[src/rtl/water_dispenser_multi.sv]
// Multi-channel water dispenser controller: digit entry via one-hot switches,
// then a prescaled countdown with one valve open; cancel clears or aborts.
module water_dispenser_multi #(
  parameter int SWITCH_COUNT   = 10,
  parameter int MAX_DIGITS     = 4,
  parameter int TIME_WIDTH     = 14,
  parameter int CHANNELS       = 4,
  parameter int CH_WIDTH       = 2,
  parameter int TICKS_PER_UNIT = 1000
) (
  input  logic                                  clock,
  input  logic                                  reset,
  input  logic [SWITCH_COUNT-1:0]               switches,
  input  logic [CH_WIDTH-1:0]                   channel,
  input  logic                                  button_add,
  input  logic                                  button_ok,
  input  logic                                  button_cancel,
  output logic [TIME_WIDTH-1:0]                 total_time,
  output logic [CHANNELS-1:0]                   valves,
  output logic                                  busy,
  output logic                                  done,
  output logic                                  error,
  output logic [$clog2(MAX_DIGITS+1)-1:0]       digit_count
);

  localparam int DC_W  = $clog2(MAX_DIGITS + 1);
  localparam int PS_W  = (TICKS_PER_UNIT > 1) ? $clog2(TICKS_PER_UNIT) : 1;
  localparam int SC_W  = $clog2(SWITCH_COUNT + 1);
  localparam logic [DC_W-1:0]       MAX_DC    = DC_W'(MAX_DIGITS);
  localparam logic [PS_W-1:0]       TICK_LAST = PS_W'(TICKS_PER_UNIT - 1);
  localparam logic [TIME_WIDTH-1:0] RADIX     = TIME_WIDTH'(SWITCH_COUNT);

  typedef enum logic {IDLE, DISPENSE} state_t;

  state_t                state;
  logic [PS_W-1:0]       prescaler;
  logic                  add_q, ok_q, cancel_q;
  logic                  add_ev, ok_ev, cancel_ev;
  logic [SC_W-1:0]       sw_count;
  logic [TIME_WIDTH-1:0] sw_index;
  logic                  channel_ok;

  assign add_ev     = button_add    & ~add_q;
  assign ok_ev      = button_ok     & ~ok_q;
  assign cancel_ev  = button_cancel & ~cancel_q;
  assign channel_ok = (32'(channel) < CHANNELS);

  // Count set switches and remember the index of the (last) set one.
  always_comb begin
    sw_count = '0;
    sw_index = '0;
    for (int i = 0; i < SWITCH_COUNT; i++) begin
      if (switches[i]) begin
        sw_count = sw_count + 1'b1;
        sw_index = TIME_WIDTH'(i);
      end
    end
  end

  always_ff @(posedge clock) begin
    if (reset) begin
      state       <= IDLE;
      total_time  <= '0;
      valves      <= '0;
      busy        <= 1'b0;
      done        <= 1'b0;
      error       <= 1'b0;
      digit_count <= '0;
      prescaler   <= '0;
      add_q       <= 1'b0;
      ok_q        <= 1'b0;
      cancel_q    <= 1'b0;
    end else begin
      add_q    <= button_add;
      ok_q     <= button_ok;
      cancel_q <= button_cancel;
      done     <= 1'b0;
      error    <= 1'b0;
      case (state)
        IDLE: begin
          if (cancel_ev) begin
            total_time  <= '0;
            digit_count <= '0;
          end else if (ok_ev) begin
            if (total_time != '0 && channel_ok) begin
              valves      <= CHANNELS'(1) << channel;
              busy        <= 1'b1;
              prescaler   <= '0;
              digit_count <= '0;
              state       <= DISPENSE;
            end else begin
              error <= 1'b1;
            end
          end else if (add_ev && digit_count < MAX_DC) begin
            // A full entry silently ignores further digits; otherwise demand one-hot.
            if (sw_count == SC_W'(1)) begin
              total_time  <= total_time * RADIX + sw_index;
              digit_count <= digit_count + 1'b1;
            end else begin
              error <= 1'b1;
            end
          end
        end
        DISPENSE: begin
          if (cancel_ev) begin
            valves     <= '0;
            busy       <= 1'b0;
            total_time <= '0;
            state      <= IDLE;
          end else if (prescaler == TICK_LAST) begin
            prescaler <= '0;
            if (total_time <= TIME_WIDTH'(1)) begin
              total_time <= '0;
              valves     <= '0;
              busy       <= 1'b0;
              done       <= 1'b1;
              state      <= IDLE;
            end else begin
              total_time <= total_time - 1'b1;
            end
          end else begin
            prescaler <= prescaler + 1'b1;
          end
        end
        default: state <= IDLE;
      endcase
    end
  end

endmodule

[config.mk]
export PLATFORM = asap7
export DESIGN_NAME = water_dispenser_multi
export DESIGN_NICKNAME = d
export VERILOG_FILES = /design/src/rtl/water_dispenser_multi.sv
export SDC_FILE = /design/constraint.sdc
export NUM_CORES = 1
export LEC_CHECK = 0
export BUFFER_PORTS_ARGS = -buffer_cell BUFx2_ASAP7_75t_R
export CORE_MARGIN = 0.75
export CORE_UTILIZATION = 42
export CORNER = TC
export CTS_CLUSTER_DIAMETER = 15
export CTS_CLUSTER_SIZE = 12
export DETAILED_ROUTE_END_ITERATION = 16
export GPL_TIMING_DRIVEN = 0
export SLEW_MARGIN = 25
export SYNTH_ARGS = -nofsm -noshare
export SYNTH_HDL_FRONTEND = slang
export SYNTH_SLANG_ARGS = --single-unit
[constraint.sdc]
# times in ps, capacitances in fF
create_clock -name clock -period 510 [get_ports clock]
set_clock_uncertainty 10 [all_clocks]
set_input_delay 102 -clock clock [delete_from_list [all_inputs] [get_ports clock]]
set_output_delay 102 -clock clock [all_outputs]
set_load 5 [all_outputs]
[asap7_excerpts/config.mk]
# From asap7/config.mk (excerpt)
# The design's config.mk overrides what is set with ?=.
export DONT_USE_CELLS          = *x1p*_ASAP7* *xp*_ASAP7*
export DONT_USE_CELLS          += SDF* ICG*
export IO_PLACER_H             ?= M4
export IO_PLACER_V             ?= M5
export MIN_ROUTING_LAYER       ?= M2
export MIN_CLK_ROUTING_LAYER   ?= M4
export MAX_ROUTING_LAYER       ?= M7
[asap7_excerpts/tech.lef]
# From asap7/lef/asap7_tech_1x_201209.lef (excerpt)
LAYER M2
  TYPE ROUTING ;
  DIRECTION HORIZONTAL ;
  WIDTH 0.018 ;
  PITCH 0.045 0.036 ;
END M2
LAYER M3
  TYPE ROUTING ;
  DIRECTION VERTICAL ;
  PITCH 0.036 ;
  WIDTH 0.018 ;
END M3
LAYER M4
  TYPE ROUTING ;
  DIRECTION HORIZONTAL ;
  PITCH 0.048 ;
  WIDTH 0.024 ;
END M4
LAYER M5
  TYPE ROUTING ;
  DIRECTION VERTICAL ;
  PITCH 0.048 ;
  WIDTH 0.024 ;
END M5
LAYER M6
  TYPE ROUTING ;
  DIRECTION HORIZONTAL ;
  PITCH 0.064 ;
  WIDTH 0.032 ;
END M6
LAYER M7
  TYPE ROUTING ;
  DIRECTION VERTICAL ;
  PITCH 0.064 ;
  WIDTH 0.032 ;
  TYPE ROUTING ;
  DIRECTION VERTICAL ;
END M7
# From asap7/lef/asap7sc7p5t_28_R_1x_220121a.lef (excerpt)
SITE asap7sc7p5t
  CLASS CORE ;
  SIZE 0.054 BY 0.270 ;
END asap7sc7p5t
[asap7_excerpts/setRC.tcl]
# From asap7/setRC.tcl (excerpt)
# Resistance in kohm and capacitance in fF, per um of wire. Final timing uses extracted values instead.
set_layer_rc -layer M2 -resistance 4.62311E-02 -capacitance 1.84542E-01
set_layer_rc -layer M3 -resistance 3.63251E-02 -capacitance 1.53955E-01
set_layer_rc -layer M4 -resistance 2.03083E-02 -capacitance 1.89434E-01
set_layer_rc -layer M5 -resistance 1.93005E-02 -capacitance 1.71593E-01
set_layer_rc -layer M6 -resistance 1.18619E-02 -capacitance 1.76146E-01
set_layer_rc -layer M7 -resistance 1.25311E-02 -capacitance 1.47030E-01
set_wire_rc -signal -resistance 3.23151E-02 -capacitance 1.73323E-01
set_wire_rc -clock -resistance 5.13971E-02 -capacitance 1.44549E-01
[asap7_excerpts/cells.lib]
/* An excerpt, not the whole library; the values are those that the flow read. It holds, for a
   selection of cell families, the type with the most total area after synthesis (run 1). It also
   covers part of the worst setup path after synthesis (run 1). Delay tables are given for some arcs
   of that path. Where several tables fit an arc's edges, the slowest sets its delay; tables that
   set no delay on this path are left out. Units and nominal conditions, the same in each file, are
   given once. Other cells, attributes and tables are omitted. */
/* asap7/lib/NLDM/asap7sc7p5t_OA_RVT_TT_nldm_211120.lib.gz */
library (asap7sc7p5t_OA_RVT_TT_nldm_211120) {
  delay_model : table_lookup;
  capacitive_load_unit (1,ff);
  leakage_power_unit : "1pW";
  time_unit : "1ps";
  voltage_unit : "1V";
  input_threshold_pct_fall : 50;
  input_threshold_pct_rise : 50;
  nom_temperature : 25;
  nom_voltage : 0.7;
  output_threshold_pct_fall : 50;
  output_threshold_pct_rise : 50;
  slew_lower_threshold_pct_fall : 10;
  slew_lower_threshold_pct_rise : 10;
  slew_upper_threshold_pct_fall : 90;
  slew_upper_threshold_pct_rise : 90;
  operating_conditions (PVT_0P7V_25C) {
    process : 1;
    temperature : 25;
    voltage : 0.7;
  }
  lu_table_template (delay_template_7x7_x1) {
    variable_1 : input_net_transition;
    variable_2 : total_output_net_capacitance;
  }
  cell (OA21x2_ASAP7_75t_R) {
    area : 0.10206;
    leakage_power () {
      value : 177.822;
    }
    pin (Y) {
      direction : output;
      function : "(A1 * B) + (A2 * B)";
      max_capacitance : 92.16;
    }
    pin (A1) {
      direction : input;
      capacitance : 0.554684;
      rise_capacitance : 0.547145;
      fall_capacitance : 0.554684;
    }
    pin (A2) {
      direction : input;
      capacitance : 0.584891;
      rise_capacitance : 0.583924;
      fall_capacitance : 0.584891;
    }
    pin (B) {
      direction : input;
      capacitance : 0.572654;
      rise_capacitance : 0.572654;
      fall_capacitance : 0.565111;
    }
  }
  cell (OA31x2_ASAP7_75t_R) {
    area : 0.2187;
    pin (Y) {
      direction : output;
      function : "(A1 * B1) + (A2 * B1) + (A3 * B1)";
      max_capacitance : 92.16;
      timing () {
        related_pin : "A3";
        timing_sense : positive_unate;
        timing_type : combinational;
        cell_fall (delay_template_7x7_x1) {
          index_1 ("5, 10, 20, 40, 80, 160, 320");
          index_2 ("1.44, 2.88, 5.76, 11.52, 23.04, 46.08, 92.16");
          values ( \
            "23.706, 27.2426, 33.0449, 43.1883, 62.2422, 99.7718, 174.616", \
            "24.9254, 28.4735, 34.2911, 44.4402, 63.5191, 101.043, 175.896", \
            "27.7707, 31.3022, 37.1234, 47.2792, 66.3604, 103.889, 178.741", \
            "32.913, 36.5482, 42.4222, 52.6287, 71.7143, 109.238, 184.094", \
            "39.8161, 43.4719, 49.5325, 60.0361, 79.4489, 116.975, 191.829", \
            "49.0869, 53.0753, 59.3428, 69.8973, 89.2849, 127.247, 202.304", \
            "60.6513, 65.1446, 71.8343, 82.6539, 102.14, 139.596, 214.639" \
          );
        }
      }
    }
    pin (A1) {
      direction : input;
      capacitance : 0.881756;
      rise_capacitance : 0.865563;
      fall_capacitance : 0.881756;
    }
    pin (A2) {
      direction : input;
      capacitance : 0.886317;
      rise_capacitance : 0.871746;
      fall_capacitance : 0.886317;
    }
    pin (A3) {
      direction : input;
      capacitance : 1.06364;
      rise_capacitance : 1.06364;
      fall_capacitance : 1.06217;
    }
    pin (B1) {
      direction : input;
      capacitance : 0.5018;
      rise_capacitance : 0.5018;
      fall_capacitance : 0.494049;
    }
  }
}
/* asap7/lib/NLDM/asap7sc7p5t_SEQ_RVT_TT_nldm_220123.lib */
library (asap7sc7p5t_SEQ_RVT_TT_nldm_220123) {
  lu_table_template (delay_template_7x7) {
    variable_1 : input_net_transition;
    variable_2 : total_output_net_capacitance;
  }
  cell (DFFHQNx1_ASAP7_75t_R) {
    area : 0.2916;
    leakage_power () {
      value : 229.737;
    }
    pin (QN) {
      direction : output;
      function : "IQN";
      max_capacitance : 46.08;
      timing () {
        related_pin : "CLK";
        timing_sense : non_unate;
        timing_type : rising_edge;
        cell_rise (delay_template_7x7) {
          index_1 ("5, 10, 20, 40, 80, 160, 320");
          index_2 ("0.72, 1.44, 2.88, 5.76, 11.52, 23.04, 46.08");
          values ( \
            "46.8856, 51.7585, 59.6949, 73.0025, 96.6372, 142.289, 233.065", \
            "48.6113, 53.4897, 61.4278, 74.7336, 98.3684, 144.016, 234.801", \
            "51.8696, 56.7494, 64.6866, 77.9935, 101.628, 147.28, 238.056", \
            "57.2704, 62.1524, 70.0953, 83.3979, 107.046, 152.682, 243.462", \
            "64.7174, 69.5804, 77.5282, 90.8352, 114.478, 160.117, 250.894", \
            "74.8327, 79.7006, 87.6505, 100.964, 124.6, 170.263, 261.046", \
            "88.0252, 92.9301, 100.866, 114.184, 137.832, 183.475, 274.383" \
          );
        }
      }
    }
    pin (CLK) {
      direction : input;
      capacitance : 0.474736;
      rise_capacitance : 0.474467;
      fall_capacitance : 0.474736;
    }
    pin (D) {
      direction : input;
      capacitance : 0.558822;
      rise_capacitance : 0.558822;
      fall_capacitance : 0.555706;
    }
    ff (IQN,IQNN) {
      clocked_on : "CLK";
      next_state : "!D";
    }
  }
}
/* asap7/lib/NLDM/asap7sc7p5t_SIMPLE_RVT_TT_nldm_211120.lib.gz */
library (asap7sc7p5t_SIMPLE_RVT_TT_nldm_211120) {
  lu_table_template (delay_template_7x7_x1) {
    variable_1 : input_net_transition;
    variable_2 : total_output_net_capacitance;
  }
  cell (AND2x2_ASAP7_75t_R) {
    area : 0.08748;
    leakage_power () {
      value : 149.786;
    }
    pin (Y) {
      direction : output;
      function : "(A * B)";
      max_capacitance : 92.16;
    }
    pin (A) {
      direction : input;
      capacitance : 0.483326;
      rise_capacitance : 0.483326;
      fall_capacitance : 0.470103;
    }
    pin (B) {
      direction : input;
      capacitance : 0.526322;
      rise_capacitance : 0.526025;
      fall_capacitance : 0.526322;
    }
  }
  cell (FAx1_ASAP7_75t_R) {
    area : 0.20412;
    pin (CON) {
      direction : output;
      function : "(!A * !B) + (!A * !CI) + (!B * !CI)";
      max_capacitance : 46.08;
      timing () {
        related_pin : "B";
        timing_sense : negative_unate;
        timing_type : combinational;
        when : "(A * !CI)";
        cell_fall (delay_template_7x7_x1) {
          index_1 ("5, 10, 20, 40, 80, 160, 320");
          index_2 ("0.72, 1.44, 2.88, 5.76, 11.52, 23.04, 46.08");
          values ( \
            "15.7231, 19.987, 28.323, 44.902, 77.5839, 142.936, 273.584", \
            "17.213, 21.5257, 29.8683, 46.3445, 79.1038, 144.464, 275.067", \
            "20.4718, 24.7767, 33.1976, 49.7263, 82.5857, 147.902, 278.431", \
            "26.1427, 31.0518, 39.6323, 56.3047, 89.08, 154.502, 285.005", \
            "34.0301, 40.6195, 51.7009, 69.926, 102.826, 168.187, 298.465", \
            "44.0938, 53.0143, 67.971, 91.7426, 129.305, 194.483, 325.21", \
            "56.9981, 68.8583, 88.4316, 121.075, 171.821, 248.868, 379.716" \
          );
        }
      }
    }
    pin (SN) {
      direction : output;
      function : "(A * B * !CI) + (A * !B * CI) + (!A * B * CI) + (!A * !B * !CI)";
      max_capacitance : 46.08;
    }
    pin (A) {
      direction : input;
      capacitance : 1.82696;
      rise_capacitance : 1.82329;
      fall_capacitance : 1.82696;
    }
    pin (B) {
      direction : input;
      capacitance : 1.99671;
      rise_capacitance : 1.99586;
      fall_capacitance : 1.99671;
    }
    pin (CI) {
      direction : input;
      capacitance : 1.49446;
      rise_capacitance : 1.4923;
      fall_capacitance : 1.49446;
    }
  }
  cell (NOR2x1_ASAP7_75t_R) {
    area : 0.08748;
    leakage_power () {
      value : 82.0628;
    }
    pin (Y) {
      direction : output;
      function : "(!A * !B)";
      max_capacitance : 46.08;
    }
    pin (A) {
      direction : input;
      capacitance : 1.00136;
      rise_capacitance : 0.963743;
      fall_capacitance : 1.00136;
    }
    pin (B) {
      direction : input;
      capacitance : 1.01718;
      rise_capacitance : 1.01718;
      fall_capacitance : 1.01471;
    }
  }
  cell (XNOR2x2_ASAP7_75t_R) {
    area : 0.16038;
    leakage_power () {
      value : 236.537;
    }
    pin (Y) {
      direction : output;
      function : "(A * B) + (!A * !B)";
      max_capacitance : 92.16;
    }
    pin (A) {
      direction : input;
      capacitance : 0.972655;
      rise_capacitance : 0.968393;
      fall_capacitance : 0.972655;
    }
    pin (B) {
      direction : input;
      capacitance : 0.940348;
      rise_capacitance : 0.940348;
      fall_capacitance : 0.83577;
    }
  }
}
# Yosys cells after proc, flatten, opt, wreduce, memory -nomap -nowiden
# Index checks and enable logic that the tools add are counted.
# Widths: inputs -> output; s select.
dict set report totals {
  latch_bits 0
  ram_bits 0
  register_bits 38
  romBits 0
  mem_count 0
  inputBits 17
}
dict set report op_classes {
  n_addsub 13
  n_mux 64
  shifts 1
  eq_ne 12
  n_bitwise 8
  n_lt_le_gt_ge 2
  div 0
  reduce_logical 10
  n_mul 1
}
# cell n
set ops {}
lappend ops {{$mux 14} 15}
lappend ops {{$mux 4} 15}
lappend ops {{$mux 10} 5}
lappend ops {{$add 4x1->4 const B} 9}
lappend ops {{$pmux 14 s2} 1}
lappend ops {{$pmux 10 s2} 1}
lappend ops {{$mux 1} 19}
lappend ops {{$mux 3} 5}
lappend ops {{$add 14x14->14} 1}
lappend ops {{$le 14x1->1 const B} 1}
lappend ops {{$mul 14x3->13 const B} 1}
lappend ops {{$reduce_bool 14->1} 1}
lappend ops {{$sub 14x1->14 const B} 1}
lappend ops {{$reduce_and 4->1} 3}
lappend ops {{$add 10x1->10 const B} 1}
lappend ops {{$eq 10x10->1 const B} 1}
lappend ops {{$ne 3x1->1 const B} 3}
lappend ops {{$ne 3x3->1 const B} 3}
lappend ops {{$ne 2x2->1 const B} 4}
lappend ops {{$pmux 4 s2} 1}
lappend ops {{$reduce_bool 3->1} 2}
lappend ops {{$not 1->1} 5}
lappend ops {{$reduce_and 5->1} 1}
lappend ops {{$eq 4x1->1 const B} 1}
lappend ops {{other kinds (8)} 11}

# Depth between registers and ports, before layout
# Gate-level depths: netlist (run 1).
dict set report depth {
  ltp_word 25
  depth_mapped 16
  ltp_nobuf 15
}

# Worst setup path after synthesis (run 1)
# OpenSTA, ideal clock, no wires.
dict set report synth_timing {
  path_type {register -> register}
  start {register total_time[3]}
  end {register total_time[13]}
  setup_time_ps 6.8
  path_buffers 1
  setup_slack_ps -25.6
  t_required_ps 493.2
  path_stages_with_launch 17
  t_arrival_ps 518.8
  path_cell_list {DFFHQNx1 BUFx4f XNOR2x2 OR3x1 INVx1 FAx1 OR2x2 OA22x2 OAI22x1 FAx1 INVx1 AND4x1 INVx2 OR3x1 OA31x2 OA21x2 OA211x2}
}
dict set report synth_between {
  elab_chain_cells 7
  word_cells_on_any_way 12
  cone_classes {add/sub (2); mul (1); order compare (1); mux (8)}
}
# element line
set synth_rtl {}
lappend synth_rtl {{start, declared} 18} ;# output logic [TIME_WIDTH-1:0] total_time,
lappend synth_rtl {{start signal, assigned} 97} ;# total_time <= total_time * RADIX + sw_index;
lappend synth_rtl {{start signal, assigned} 119} ;# total_time <= total_time - 1'b1;
lappend synth_rtl {{$mul 14x3->13} 97}
lappend synth_rtl {{$add 14x14->14} 97}
lappend synth_rtl {{$mux 14} 96} ;# if (sw_count == SC_W'(1)) begin
lappend synth_rtl {{$mux 14} 94} ;# end else if (add_ev && digit_count < MAX_DC) begin
lappend synth_rtl {{$mux 14} 84} ;# end else if (ok_ev) begin
lappend synth_rtl {{$mux 14} 81} ;# if (cancel_ev) begin
lappend synth_rtl {{$pmux 14 s2 (*)} 79} ;# case (state)
# Every way passes the cells marked *; elsewhere a longest branch is shown, timed or not. The select of a mux whose other input is x is not followed.
# A chain may end at the register's enable or synchronous reset.

# Worst setup path after layout (run 1)
dict set report layout_timing {
  start {register total_time[1]}
  end {register total_time[13]}
}
# The elaborated chain is that of the path after synthesis.

# Use of the excerpt's cells after synthesis (run 1)
# cell n total_area_um2
set synth_cell_usage {}
lappend synth_cell_usage {DFFHQNx1 38 11.081}
lappend synth_cell_usage {XNOR2x2 28 4.491}
lappend synth_cell_usage {OA21x2 28 2.858}
lappend synth_cell_usage {AND2x2 28 2.449}
lappend synth_cell_usage {NOR2x1 25 2.187}
lappend synth_cell_usage {FAx1 3 0.612}
lappend synth_cell_usage {OA31x2 2 0.437}
lappend synth_cell_usage {{types not in the excerpt (34)} 271 26.375}
lappend synth_cell_usage {{all cells} 423 50.491}

# Slew, load and delay along the worst setup path after synthesis (run 1)
# OpenSTA, ideal clock, no wires.
dict set report synth_path_start {
  path_type {register -> register}
  launch_clk_at_ps 0.0
}
# cell pins edges in_slew_ps fanout load_fF arc_delay_ps
set synth_path_arcs {}
lappend synth_path_arcs {DFFHQNx1 {CLK to QN} {rise to rise} 0.0 4 3.50 60.8}
lappend synth_path_arcs {BUFx4f {A to Y} {rise to rise} 42.2 10 6.87 31.5}
lappend synth_path_arcs {XNOR2x2 {B to Y} {rise to fall} 19.9 2 1.80 39.1}
lappend synth_path_arcs {OR3x1 {C to Y} {fall to fall} 13.2 2 1.09 31.6}
lappend synth_path_arcs {INVx1 {A to Y} {fall to rise} 14.5 1 2.00 15.5}
lappend synth_path_arcs {FAx1 {B to CON} {rise to fall} 21.0 3 2.02 28.5}
lappend synth_path_arcs {OR2x2 {B to Y} {fall to fall} 38.9 2 1.12 32.1}
lappend synth_path_arcs {OA22x2 {B2 to Y} {fall to fall} 10.9 1 0.98 26.6}
lappend synth_path_arcs {OAI22x1 {B1 to Y} {fall to rise} 10.6 2 2.57 20.9}
lappend synth_path_arcs {FAx1 {B to SN} {rise to fall} 34.9 2 1.13 53.6}
lappend synth_path_arcs {INVx1 {A to Y} {fall to rise} 35.2 2 1.16 17.6}
lappend synth_path_arcs {AND4x1 {A to Y} {rise to rise} 19.8 2 2.13 37.6}
lappend synth_path_arcs {INVx2 {A to Y} {rise to fall} 26.9 3 2.80 14.3}
lappend synth_path_arcs {OR3x1 {C to Y} {fall to fall} 15.5 1 1.06 31.9}
lappend synth_path_arcs {OA31x2 {A3 to Y} {fall to fall} 14.3 1 0.58 24.0}
lappend synth_path_arcs {OA21x2 {A2 to Y} {fall to fall} 10.5 1 0.49 23.0}
lappend synth_path_arcs {OA211x2 {A1 to Y} {fall to fall} 8.2 1 0.56 30.0}
dict set report synth_path_end {
  t_arrival_ps 518.8
  t_required_ps 493.2
  setup_slack_ps -25.5
}

==> run summary, run 1 <==
The run gives 0.429 as the starting density of the core. The final layout contains 496 nets. The number of optimization iterations in the first detailed-route pass was 4. In this run the cell area measured after placement is 55.7 µm². The ratio of final minimum period to clock period works out to 1.01. From left edge to right edge, the die measures 12.5 µm. The critical path goes through XNOR2x2 -> OR3x1 -> INVx2 -> FAx1 -> OR2x2 -> OA22x2 -> OAI22x1 -> FAx1 -> INVx1 -> AND4x1 -> INVx2 -> OR3x1 -> OA31x2 -> OA21x2 -> OA211x2. Worst hold-check path type: reg -> reg.

In this run the vertical extent of the chip is 12.5 µm. The core region is 118 µm². Setup repair after global routing could not meet its margin everywhere.

For the overall routing resource usage, the log shows 0.0822. Hold is met by 57.7 ps. The largest total area in the synthesized netlist belongs to DFFHQNx1. Once layout is done, the placed cells without fillers occupy 57.2 µm². 41 I/O pins were placed. Most frequently used cell type in the post-synthesis netlist: INVx1. Fill cells in the final layout number 667.

The tools report the max-slew violation total from the final report as 0. In the final routing, the length of wire on M2 measures 414 µm. The synthesized design contains 38 register bits. The checks that failed: setup timing. The mean cell area of the mapped netlist is 0.119 µm², and the number of buffers inserted during clock tree synthesis is 5.

IR analysis of the VDD net gives a maximum drop of 2570 µV. TritonCTS built the clock tree. The first-pass GRT wire length came out at 1680 µm. The routed via count divided by cell count is 6.93, and the sequential cell area fraction in the yosys report is 0.219. For this run, the slowest stage of the critical path takes 65 ps. The top flip-flop cell by instance count after synthesis was DFFHQNx1.

The async set-reset flop share out of synthesis was 0. The repair_antennas step left the layout with diodes totalling 0. The logs give 513 µm for the detailed-routed wire length on M3 and 12 for the pin count of the biggest net entering global routing. The worst setup path is captured at a flip-flop. The areal power density over the cells was 7930 nW/µm²; the post-synthesis cell area was 50.5 µm². In this run the deepest clock path goes through 2 buffers. The level count of the clock H-tree is 2. Timing would allow up to 1940 MHz. Once detail routing completed, the nets flagged for antenna violations numbered 0.

In this design, the largest share of critical-path delay is due to simple AND/OR/NAND/NOR gates. The least setup slack across all paths after layout came out at -5.03 ps. The total length of routed M4 wires came out at 69 µm. In this run, distinct cell masters in the synthesized netlist total 41.

The number of nets handed over by synthesis was 443. The number of buffers and inverters on the critical path is 3. The worst endpoint required time was 553 ps.

Number of max-cap violations: 0. The worst setup path is of the reg -> reg kind. After clock tree synthesis, the flow added hold-fix buffers numbering 0. Routability-driven placement finished with a final weighted congestion of 0.553. The time the worst path needs with I/O delays and setup was 515 ps. The area growth from synthesis to layout is 13.2%, and the hold violation count in the final report is 0.

The total of warnings raised by yosys is 1. The tools report the nature of the critical path startpoint as a flip-flop. By area the synthesized netlist is led by DFFHQNx1, XNOR2x2, OA21x2. The logs give 155 µm² for the die area and 558 ps for the worst endpoint data arrival time. Synthesis produced a netlist whose cell count is 423. Fraction of post-synthesis cell area in the top cell type by area: 0.219.

For this block, the initial DRC count from the detailed router was 99. The tools report the post-DP HPWL as 789 µm. After global routing the overflow that remains totals 0.

After clock tree synthesis, the clock-pin slew on the worst setup and hold paths is 23 ps. The relative max-transition margin was 0.746; the clock network latency to the later pin of the worst-skew pair was 56 ps. The run finished, with violations left. Ranked by instance count, the synthesized netlist is headed by INVx1, DFFHQNx1, AND2x2, OA21x2, XNOR2x2. Row generation in the floorplan step produced 40 rows. Among all stages on the critical path, the largest delay is contributed by DFFHQNx1.

The transition at the pin with the smallest max-transition slack is 81.4 ps. For the leakage component of the power, the log shows 54.4 nW. The number of global-route vias before repair came out at 3,660.

The final wirelength came out at 1020 µm. For this design, the sink count on the clock tree is 38. The count of buffers added on input and output ports is 39.

Of all nets on the critical path, the largest fanout is 3. The root buffer cell chosen for the clock tree is BUFx4. After detailed routing, the average wire length per cell comes to 1.84 µm. The run gives 0 as the total DRC errors in the routed layout. The final number of setup-violating endpoints was 1; the fraction of final layout cells with drive strength greater than 1 was 0.466. Across all layers, the routed design uses 3,852 vias.
-- power by group --
group	switching, W	total, W	internal, W	leakage [nW]
Sequential	0.00000733	0.000111	0.000103	8.43
Clock	0.0000299	0.0000641	0.0000342	1.21
Combinational	0.000140	0.000278	0.000139	44.8
Total	0.000177	0.000453	0.000276	54.4
-- flip-flops by register name, indices dropped and copies added (netlist names) --
signal	cells
done	1
valves	4
add_q	1
ok_q	1
cancel_q	1
digit_count	3
total_time	14
error	1
prescaler	10
state	1
busy	1
-- cell families after synthesis --
logic type,Yosys count,share of synthesized area
AOI/OAI and AO/OA,109,0.247
xor gates and xnor gates,42,0.135
DFF,38,0.219
and+or+nand+nor,153,0.279
buffers and inverters,73,0.0938
adders and majority gates,8,0.0251
-- final cells by class --
| class | instances | area, µm² | area share |
|---|---|---|---|
| multi-input combinational | 312 | 34.7 | 0.607 |
| buffer | 23 | 2.32 | 0.0406 |
| sequential | 38 | 11.1 | 0.194 |
| inverter | 48 | 2.20 | 0.0385 |
| timing repair buffer | 48 | 3.63 | 0.0635 |
| clock buffer | 7 | 0.919 | 0.0161 |
| tap | 80 | 2.33 | 0.0408 |
-- per-stage QoR --
step | power (W) | setup TNS [ps] | util | instances | setup slack, ps
detailed placement | 0.000389 | -103 | 0.473 | 542 | -42.9
CTS | 0.000455 | -20.0 | 0.485 | 555 | -17.1
floorplan | 0.000354 | -9.52 | - | 423 | -9.52
global route | 0.000469 | -51.2 | 0.485 | 556 | -25.3
global placement | 0.000389 | -91.5 | 0.473 | 542 | -39.6
finish | 0.000453 | -5.03 | 0.485 | 556 | -5.03
-- what timing repair did --
action                     4_1_cts  5_1_grt
gates resized for setup          1        1
gates cloned                     0        0
pin swaps                        5       10
setup buffers                    6        3
setup endpoints to repair        4        4
-- metal layers --
| layer | up-vias | part of all wire | track usage |
|---|---|---|---|
| M7 | - | 0 | 0 |
| M6 | 0 | 0 | 0 |
| M5 | 0 | 0.023 | 0.0182 |
| M4 | 26 | 0.068 | 0.0162 |
| M3 | 187 | 0.50 | 0.175 |
| M2 | 2086 | 0.41 | 0.189 |
| M1 | 1553 | - | - |
-- worst paths after layout --
path                                    start        endpoint  slack [ps]  depth (start not counted)
worst min-delay path             prescaler[8]    prescaler[8]          58                          2
worst min register to register   prescaler[8]    prescaler[8]          58                          2
worst max register to register  total_time[1]  total_time[13]          -5                         15
worst max-delay path            total_time[1]  total_time[13]          -5                         15
-- cell usage in the layout (no fill, tap or decap), types with 5 or more instances in the layout --
cell | netlist | final
NAND2x1 | 19 | 19
AO21x1 | 22 | 22
AO32x1 | 11 | 11
XNOR2x2 | 28 | 28
DFFHQNx1 | 38 | 38
OA21x2 | 28 | 28
BUFx2 | 13 | 52
BUFx3 | 3 | 12
BUFx4 | 0 | 5
OR2x2 | 18 | 18
NOR2x1 | 25 | 25
AND4x1 | 11 | 11
INVx1 | 42 | 41
INVx2 | 6 | 7
OR3x1 | 14 | 14
AND3x1 | 23 | 23
AND2x2 | 28 | 28
AOI21x1 | 8 | 8
XOR2x2 | 9 | 9
OA211x2 | 11 | 11
BUFx6f | 5 | 5
AO221x1 | 8 | 8
MAJx2 | 5 | 5
OR4x1 | 5 | 5
OAI21x1 | 8 | 8
-- worst min-delay path, stage by stage (launching register included) --
cell,delay (ps)
DFFHQNx1,57
OAI21x1,10
AND3x1,17
Note: power is estimated with default switching activity, not from simulation.
==> inputs of run 2 (changes only) <==
--- a/config.mk
+++ b/config.mk
@@ -5,6 +5,8 @@
 export SDC_FILE = /design/constraint.sdc
 export NUM_CORES = 1
 export LEC_CHECK = 0
+export ABC_AREA = 1
+export ABC_CLOCK_PERIOD_IN_PS = 510
 export BUFFER_PORTS_ARGS = -buffer_cell BUFx2_ASAP7_75t_R
 export CORE_MARGIN = 0.75
 export CORE_UTILIZATION = 42
==> run 2 against run 1 <==
  * The flow now finishes without violations
  * Via count shrank 3.9%
  * Register-to-register slack improved by 36 ps
  * Die area up 4.2%
  * Hold slack got worse by 9.1 ps
  * Clock-buffer cell count increased by 1
  * Sequential power barely moved
  * Combinational power rose by 3%
  * Cell area grew 5.0%
  * Total power rose by 5.3%
  * Largest cell class unchanged
==> run summary, run 2 <==
The run finished with clean final reports. For the leftover overflow at the end of global routing, the log shows 0. The worst hold path terminates at prescaler[1]. For the starting density of the core, the log shows 0.428. Setup repair after global routing left no endpoint under its margin.

From bottom edge to top edge, the die measures 12.7 µm. In the synthesized netlist the dominant register cell turns out to be DFFHQNx1. 41 I/O pins were placed. Clock tree synthesis inserted a total of 5 buffers.

The fraction of final layout cells with drive strength greater than 1 came out at 0.381. Summed over all failing endpoints, the final setup total negative slack is 0 ps. For this block, the routed nets add up to 965 µm of wire. The violation count after the first detailed-routing iteration is 54.

Once placement finished, the instance area stood at 58.2 µm². In the routed layout, each cell is associated on average with a via count of 6.23. The tools report the post-synthesis cell area as 52.9 µm². The first detailed-routing pass took 3 iterations. The final design utilization was 0.485; the standard-cell row count was 41.

The tools report the CTS root buffer as BUFx4. The post-DP HPWL is 787 µm. Relative max-transition margin: 0.659.

After synthesis, the cell types taking the most area are DFFHQNx1, XOR2x2, AOI21x1. STA classifies the critical path startpoint as a flip-flop. Entering global routing, the biggest net connects 13 pins. For this design the ratio of total power to cell area is 7950 nW/µm². Once layout is done, the placed cells without fillers occupy 60.0 µm². The maximum buffer depth of the clock tree was 2; the overall routing resource usage was 0.0753. Area growth from synthesis to layout: 13.4%. The number of flip-flops under the largest register name is 14.

After floorplanning, the core was sized to cover 124 µm². For the die area, the log shows 162 µm². The first-pass GRT wire length came out at 1610 µm. The library cell used most frequently in the layout, excluding fill and tap cells, is INVx1.

For this design, the sink count on the clock tree is 38. The time the worst path needs with I/O delays and setup is 479 ps, and the internal reg-to-reg setup slack is 31 ps. The tools report the hold violation count in the final report as 0. Beginning of the worst register-to-register path: total_time[1]. Routability-driven placement finished with a final weighted congestion of 0.523. The tools report the unique cell type count in the Yosys netlist as 40. The leakage component of the power came out at 52.1 nW. The number of global-route vias before repair came out at 3,556.

Across all layers, the routed design uses 3,703 vias. Walking the worst path, the cells encountered are XNOR2x2 -> NOR2x2 -> FAx1 -> AOI21x1 -> OAI21x1 -> INVx1 -> FAx1 -> INVx1 -> NAND2x1 -> AOI21x1 -> NAND3x1 -> NOR2x2 -> NAND3x1 -> NOR2x1 -> AOI21x1 -> NAND2x1 -> AOI21x1. After the last flow step, the layout net total stands at 531. The tools report the net count after synthesis as 478. For this run, design rule violations remaining after detail routing come to 0. For the pin with the worst max-slew slack, the measured transition is 109 ps.

The post-synthesis sequential element count came out at 38. In the final layout, the registers with the most flip-flops are total_time (14), prescaler (10), valves (4). In this run the worst path has a maximum fanout of 7. INVx1 is the most common cell in the netlist.

In the layout the commonest cells are INVx1, BUFx2, DFFHQNx1. The final number of setup-violating endpoints was 0; the count of inserted antenna diode cells was 0. The worst register-to-register path ends at total_time[13]. The H-tree was split into 2 levels. The detailed-route wire length per cell was 1.62 µm; the worst voltage drop across the vdd grid was 2770 µV. The tools report the number of max-cap violations as 0. Of all cell types, the one taking the most synthesized area is DFFHQNx1. The hold buffer count at cts came out at 0. Clock-pin slew was measured on the worst setup and hold paths at 24 ps.

The die is 12.7 µm wide. Synthesis produced a netlist whose cell count is 458. The setup path with the least slack is of type reg -> reg. Counting cells, the worst reg-to-reg path comes to 17. Sequential cell area fraction in the yosys report: 0.209. Endpoint class of the critical path: a flip-flop. In the synthesized netlist, the cells that appear most often are INVx1, DFFHQNx1, NOR2x1.

Fraction of post-synthesis cell area in the top cell type by area: 0.209. The maximum cell stage delay along the critical path was 77 ps. The clock network latency to the later pin of the worst-skew pair came out at 57 ps.

In this run, post-CTS repair resized a total of 0 instances. In this run the worst hold path is classified as reg -> reg. The total of warnings raised by yosys was 1.

The largest individual stage delay along the critical path comes from the cell DFFHQNx2. The cell that appears most often on the critical path is AOI21x1. The max-slew violation total from the final report was 0; the number of buffers added on ports was 40.

The startpoint identified for the worst hold timing path is prescaler[1]. The async set-reset flop share out of synthesis came out at 0. In this run the remaining antenna-violating nets after routing total 0. The worst endpoint required time came out at 547 ps.

TritonCTS built the clock tree. The mean cell area of the mapped netlist works out to 0.116 µm². Ranked by flip-flop count, first place goes to total_time. The worst endpoint data arrival time is 515 ps, and the ratio of final minimum period to clock period is 0.939. The maximum frequency from static timing analysis is 2090 MHz, and the number of cells on the worst hold path is 1.
==> run 2: what timing repair did <==
action / CTS / global route
pin swaps: 1 / 0
setup buffers: 2 / 4
cloned: 0 / 0
endpoints found under the setup margin: 5 / 1
==> run 2: stage by stage <==
step                power, W  instances  hold WS, ps  worst slack (ps)
floorplan           0.000362        458         47.2             0.286
global placement    0.000394        580         49.0             -35.7
detailed placement  0.000395        580         49.5             -42.3
CTS                 0.000477        590         49.7              21.8
global route        0.000495        594         50.5              4.46
finish              0.000477        594         48.6              31.0
==> run 2: report_power, final <==
part	leakage [nW]	internal, W	switching, W
Combinational	41.8	0.000129	0.000157
Sequential	8.53	0.000103	0.00000626
Clock	1.76	0.0000489	0.0000324
Total	52.1	0.000281	0.000196
==> run 2: kinds of logic (layout without fill, tap and decap cells) <==
logic type / after synthesis / in the layout / synth area share
xor+xnor: 39 / 39 / 0.119
flops: 38 / 38 / 0.209
fa+ha+maj: 5 / 5 / 0.0165
buf+inv: 95 / 149 / 0.107
simple gates: 159 / 159 / 0.301
compound gates: 122 / 122 / 0.246
==> run 2: worst max-delay path: cells and delay by family (launching register included) <==
kind / cells / cell delay [ps]
flops: 1 / 77
buf+inv: 2 / 37
fa+ha+maj: 2 / 72
compound gates: 5 / 86
simple gates: 7 / 143
xor+xnor: 1 / 41
==> run 2: routing by layer <==
layer / wire, µm / GRT usage
M7: 0 / 0
M6: 0 / 0
M5: 16 / 0.0169
M4: 57 / 0.0169
M3: 466 / 0.152
M2: 424 / 0.180
==> run 2: layout make-up <==
type	count	area, µm²
Buffer	16	1.98
Clock buffer	8	1.27
Fill cell	702	63.7
Inverter	79	3.70
Multi-Input combinational cell	325	36.1
Sequential cell	38	11.1
Tap cell	82	2.39
Timing Repair Buffer	46	3.44
==> run 2: worst max-delay path by stage <==
stage	startpoint	to	slack [ps]	cells past startpoint
after CTS	total_time[1]	total_time[13]	22	17
after global routing	total_time[2]	total_time[13]	4	19
after detailed placement	total_time[1]	total_time[13]	-42	15
after global placement	total_time[1]	total_time[13]	-36	15
after floorplan	total_time[1]	total_time[13]	0.3	15
final	total_time[1]	total_time[13]	31	17
==> inputs of run 3 (changes only) <==
--- a/config.mk
+++ b/config.mk
@@ -8,7 +8,7 @@
 export ABC_AREA = 1
 export ABC_CLOCK_PERIOD_IN_PS = 510
 export BUFFER_PORTS_ARGS = -buffer_cell BUFx2_ASAP7_75t_R
-export CORE_MARGIN = 0.75
+export CORE_MARGIN = 1.5
 export CORE_UTILIZATION = 42
 export CORNER = TC
 export CTS_CLUSTER_DIAMETER = 15
==> run 3 against run 2 <==
  * Critical path depth unchanged
  * First-iteration DRC count increased by 9.3%
  * Total power shrank 4.1%
  * Register-to-register slack lost 5 ps
  * Final cell count shrank 0.84%
  * Sequential power is essentially flat
  * Hold slack improved by 0.19 ps
  * Combinational power is essentially flat
  * Highest routed layer unchanged
==> run summary, run 3 (same netlist as run 2, synthesis figures left out) <==
The die is 14.2 µm tall. The tree is rooted in a BUFx4. Post-CTS repair changed the size of 0 cells. For the relative max-transition margin, the log shows 0.668. The filler-free cell count of the finished design came out at 589. Ranked by flip-flop count, first place goes to total_time. OpenSTA, run right after detailed placement, puts the worst setup slack at -38.5 ps. STA classifies the critical path startpoint as a flip-flop. In this run, CTS created clock tree buffers numbering 5. The first global-routing pass estimated 1630 µm of wire. The floorplan step defined a core boundary enclosing 124 µm².

The tightest min-delay check is of the reg -> reg type. The largest registers in the layout are total_time (14), prescaler (10), valves (4). The top cell types in the final layout, fill and taps aside, are INVx1, BUFx2, DFFHQNx1. The logs give 0 for the max-slew violation total from the final report and 55 µm for the total length of routed M4 wires.

TritonCTS built the clock tree. After filler insertion, the fill cell instance count of the layout stands at 697. In this run the post-CTS setup repair buffer count came out at 2. The clock sink count is 38, and the time the worst path needs with I/O delays and setup is 484 ps. The H-tree generated during clock tree synthesis spans 2 levels. The tools report the worst endpoint data arrival time as 520 ps. Buffers placed on the I/O ports in this run total 40. Global routing finished with a remaining overflow of 0.

The first detailed-routing pass took 2 iterations. The run finished with clean final reports. The number of global-route vias before repair was 3,498; the overall routing resource usage was 0.0614. The routed layout has 3,714 vias. Measured along the x axis, the die boundary spans 14.2 µm.

For the starting density of the core, the log shows 0.428. For the pin count of the biggest net entering global routing, the log shows 12. After the last flow step, the layout net total stands at 527.

For this run, the top clock speed supported by timing is 2060 MHz. Detailed-routed wire length on M3: 464 µm. Number of flip-flops under the largest register name: 14. The standard-cell row count was 41. Summed over all cells, the static leakage comes to 51.0 nW. In this run the deepest clock path goes through 2 buffers.

The number of max-cap violations is 0. For this run, design rule violations remaining after detail routing come to 0. For the hold buffer count at cts, the log shows 0. Worst voltage drop across the vdd grid: 2880 µV.

The worst setup path is captured at a flip-flop. The clock edge transition at the registers on the reported setup and hold paths is 23 ps. From synthesis to final layout, the design area changed by 12.1%. The floorplan step defined a die boundary enclosing 202 µm². After detailed routing, the average wire length per cell comes to 1.67 µm. STA puts the critical path data required time at 546 ps. The fraction of final layout cells with drive strength greater than 1 came out at 0.375.

Most common library cell in the layout ignoring fill and taps: INVx1. After detailed routing, the wire length on M2 is 438 µm. The worst setup path is of the reg -> reg kind.

Ratio of final minimum period to clock period: 0.950. At the later pin of the worst-skew pair, clock insertion delay measures 56 ps. Power spread over the standard cell area amounts to 7720 nW/µm².

The least setup slack across all paths after layout was 25.6 ps. Along the worst path, the maximum fanout reaches 7. The first routing iteration left 59 violations. The hold violation count in the final report was 0.

The logs give 0 for the final number of setup-violating endpoints and 59.3 µm² for the summed area of non-filler cells in the final layout. The logs give 41 for the number of top-level pins and 0 for the count of inserted antenna diode cells. Setup repair after global routing left no endpoint under its margin. Routed via count divided by cell count: 6.31.

In this run, placement finished with an instance count of 580. The routed design has 985 µm of wire. The count of nets left with antenna violations once routing finished came out at 0. The final design utilization is 0.479, and the post-DP HPWL is 812 µm.

After detailed placement, the total cell area comes to 58.2 µm². The routability-driven placement congestion ratio came out at 0.504. The detailed router used layers up to and including M5. Transition at the pin with the smallest max-transition slack: 106 ps.
-- run 3: per-stage QoR --
| stage | hold WS (ps) | power, W | TNS, ps |
|---|---|---|---|
| final | 48.8 | 0.000458 | 0 |
| after global placement | 49.0 | 0.000394 | -122 |
| after floorplan | 47.2 | 0.000362 | 0 |
| after global routing | 52.1 | 0.000475 | 0 |
| after CTS | 49.8 | 0.000460 | 0 |
| after detailed placement | 49.1 | 0.000396 | -132 |
-- run 3: cell type report --
type	count	area (µm²)	share of cell area
multi-input combinational	325	36.1	0.609
sequential	38	11.1	0.187
timing repair buffer	42	3.09	0.0521
tap	82	2.39	0.0403
clock buffer	7	0.919	0.0155
buffer	16	1.98	0.0334
inverter	79	3.70	0.0624
-- run 3: report_power, final --
group	switching [W]	internal [W]
combinational	0.000156	0.000127
sequential	0.00000661	0.000103
clock	0.0000299	0.0000342
-- run 3: per-layer routing --
| metal | track usage | vias up |
|---|---|---|
| M4 | 0.0160 | 20 |
| M3 | 0.119 | 117 |
| M2 | 0.149 | 2017 |
| M6 | 0 | 0 |
| M7 | 0 | - |
| M5 | 0.0136 | 0 |
| M1 | - | 1560 |
-- run 3: worst max-delay path, stage by stage (launching register included) --
cell and delay (ps):
DFFHQNx2 83, XNOR2x2 42, NOR2x2 16, FAx1 36
AOI21x1 18, OAI21x1 25, INVx1 20, FAx1 34
INVx1 16, NAND2x1 21, AOI21x1 14, NAND3x1 25
NOR2x2 23, NAND3x1 27, NOR2x1 16, AOI21x1 15
NAND2x1 13, AOI21x1 13
-- run 3: worst paths after layout --
kind / startpoint / endpoint / slack [ps] / depth (start not counted)
worst max-delay path: total_time[1] / total_time[13] / 26 / 17
worst min-delay path: prescaler[1] / prescaler[1] / 49 / 1
worst max register to register: total_time[1] / total_time[13] / 26 / 17
worst min register to register: prescaler[1] / prescaler[1] / 49 / 1
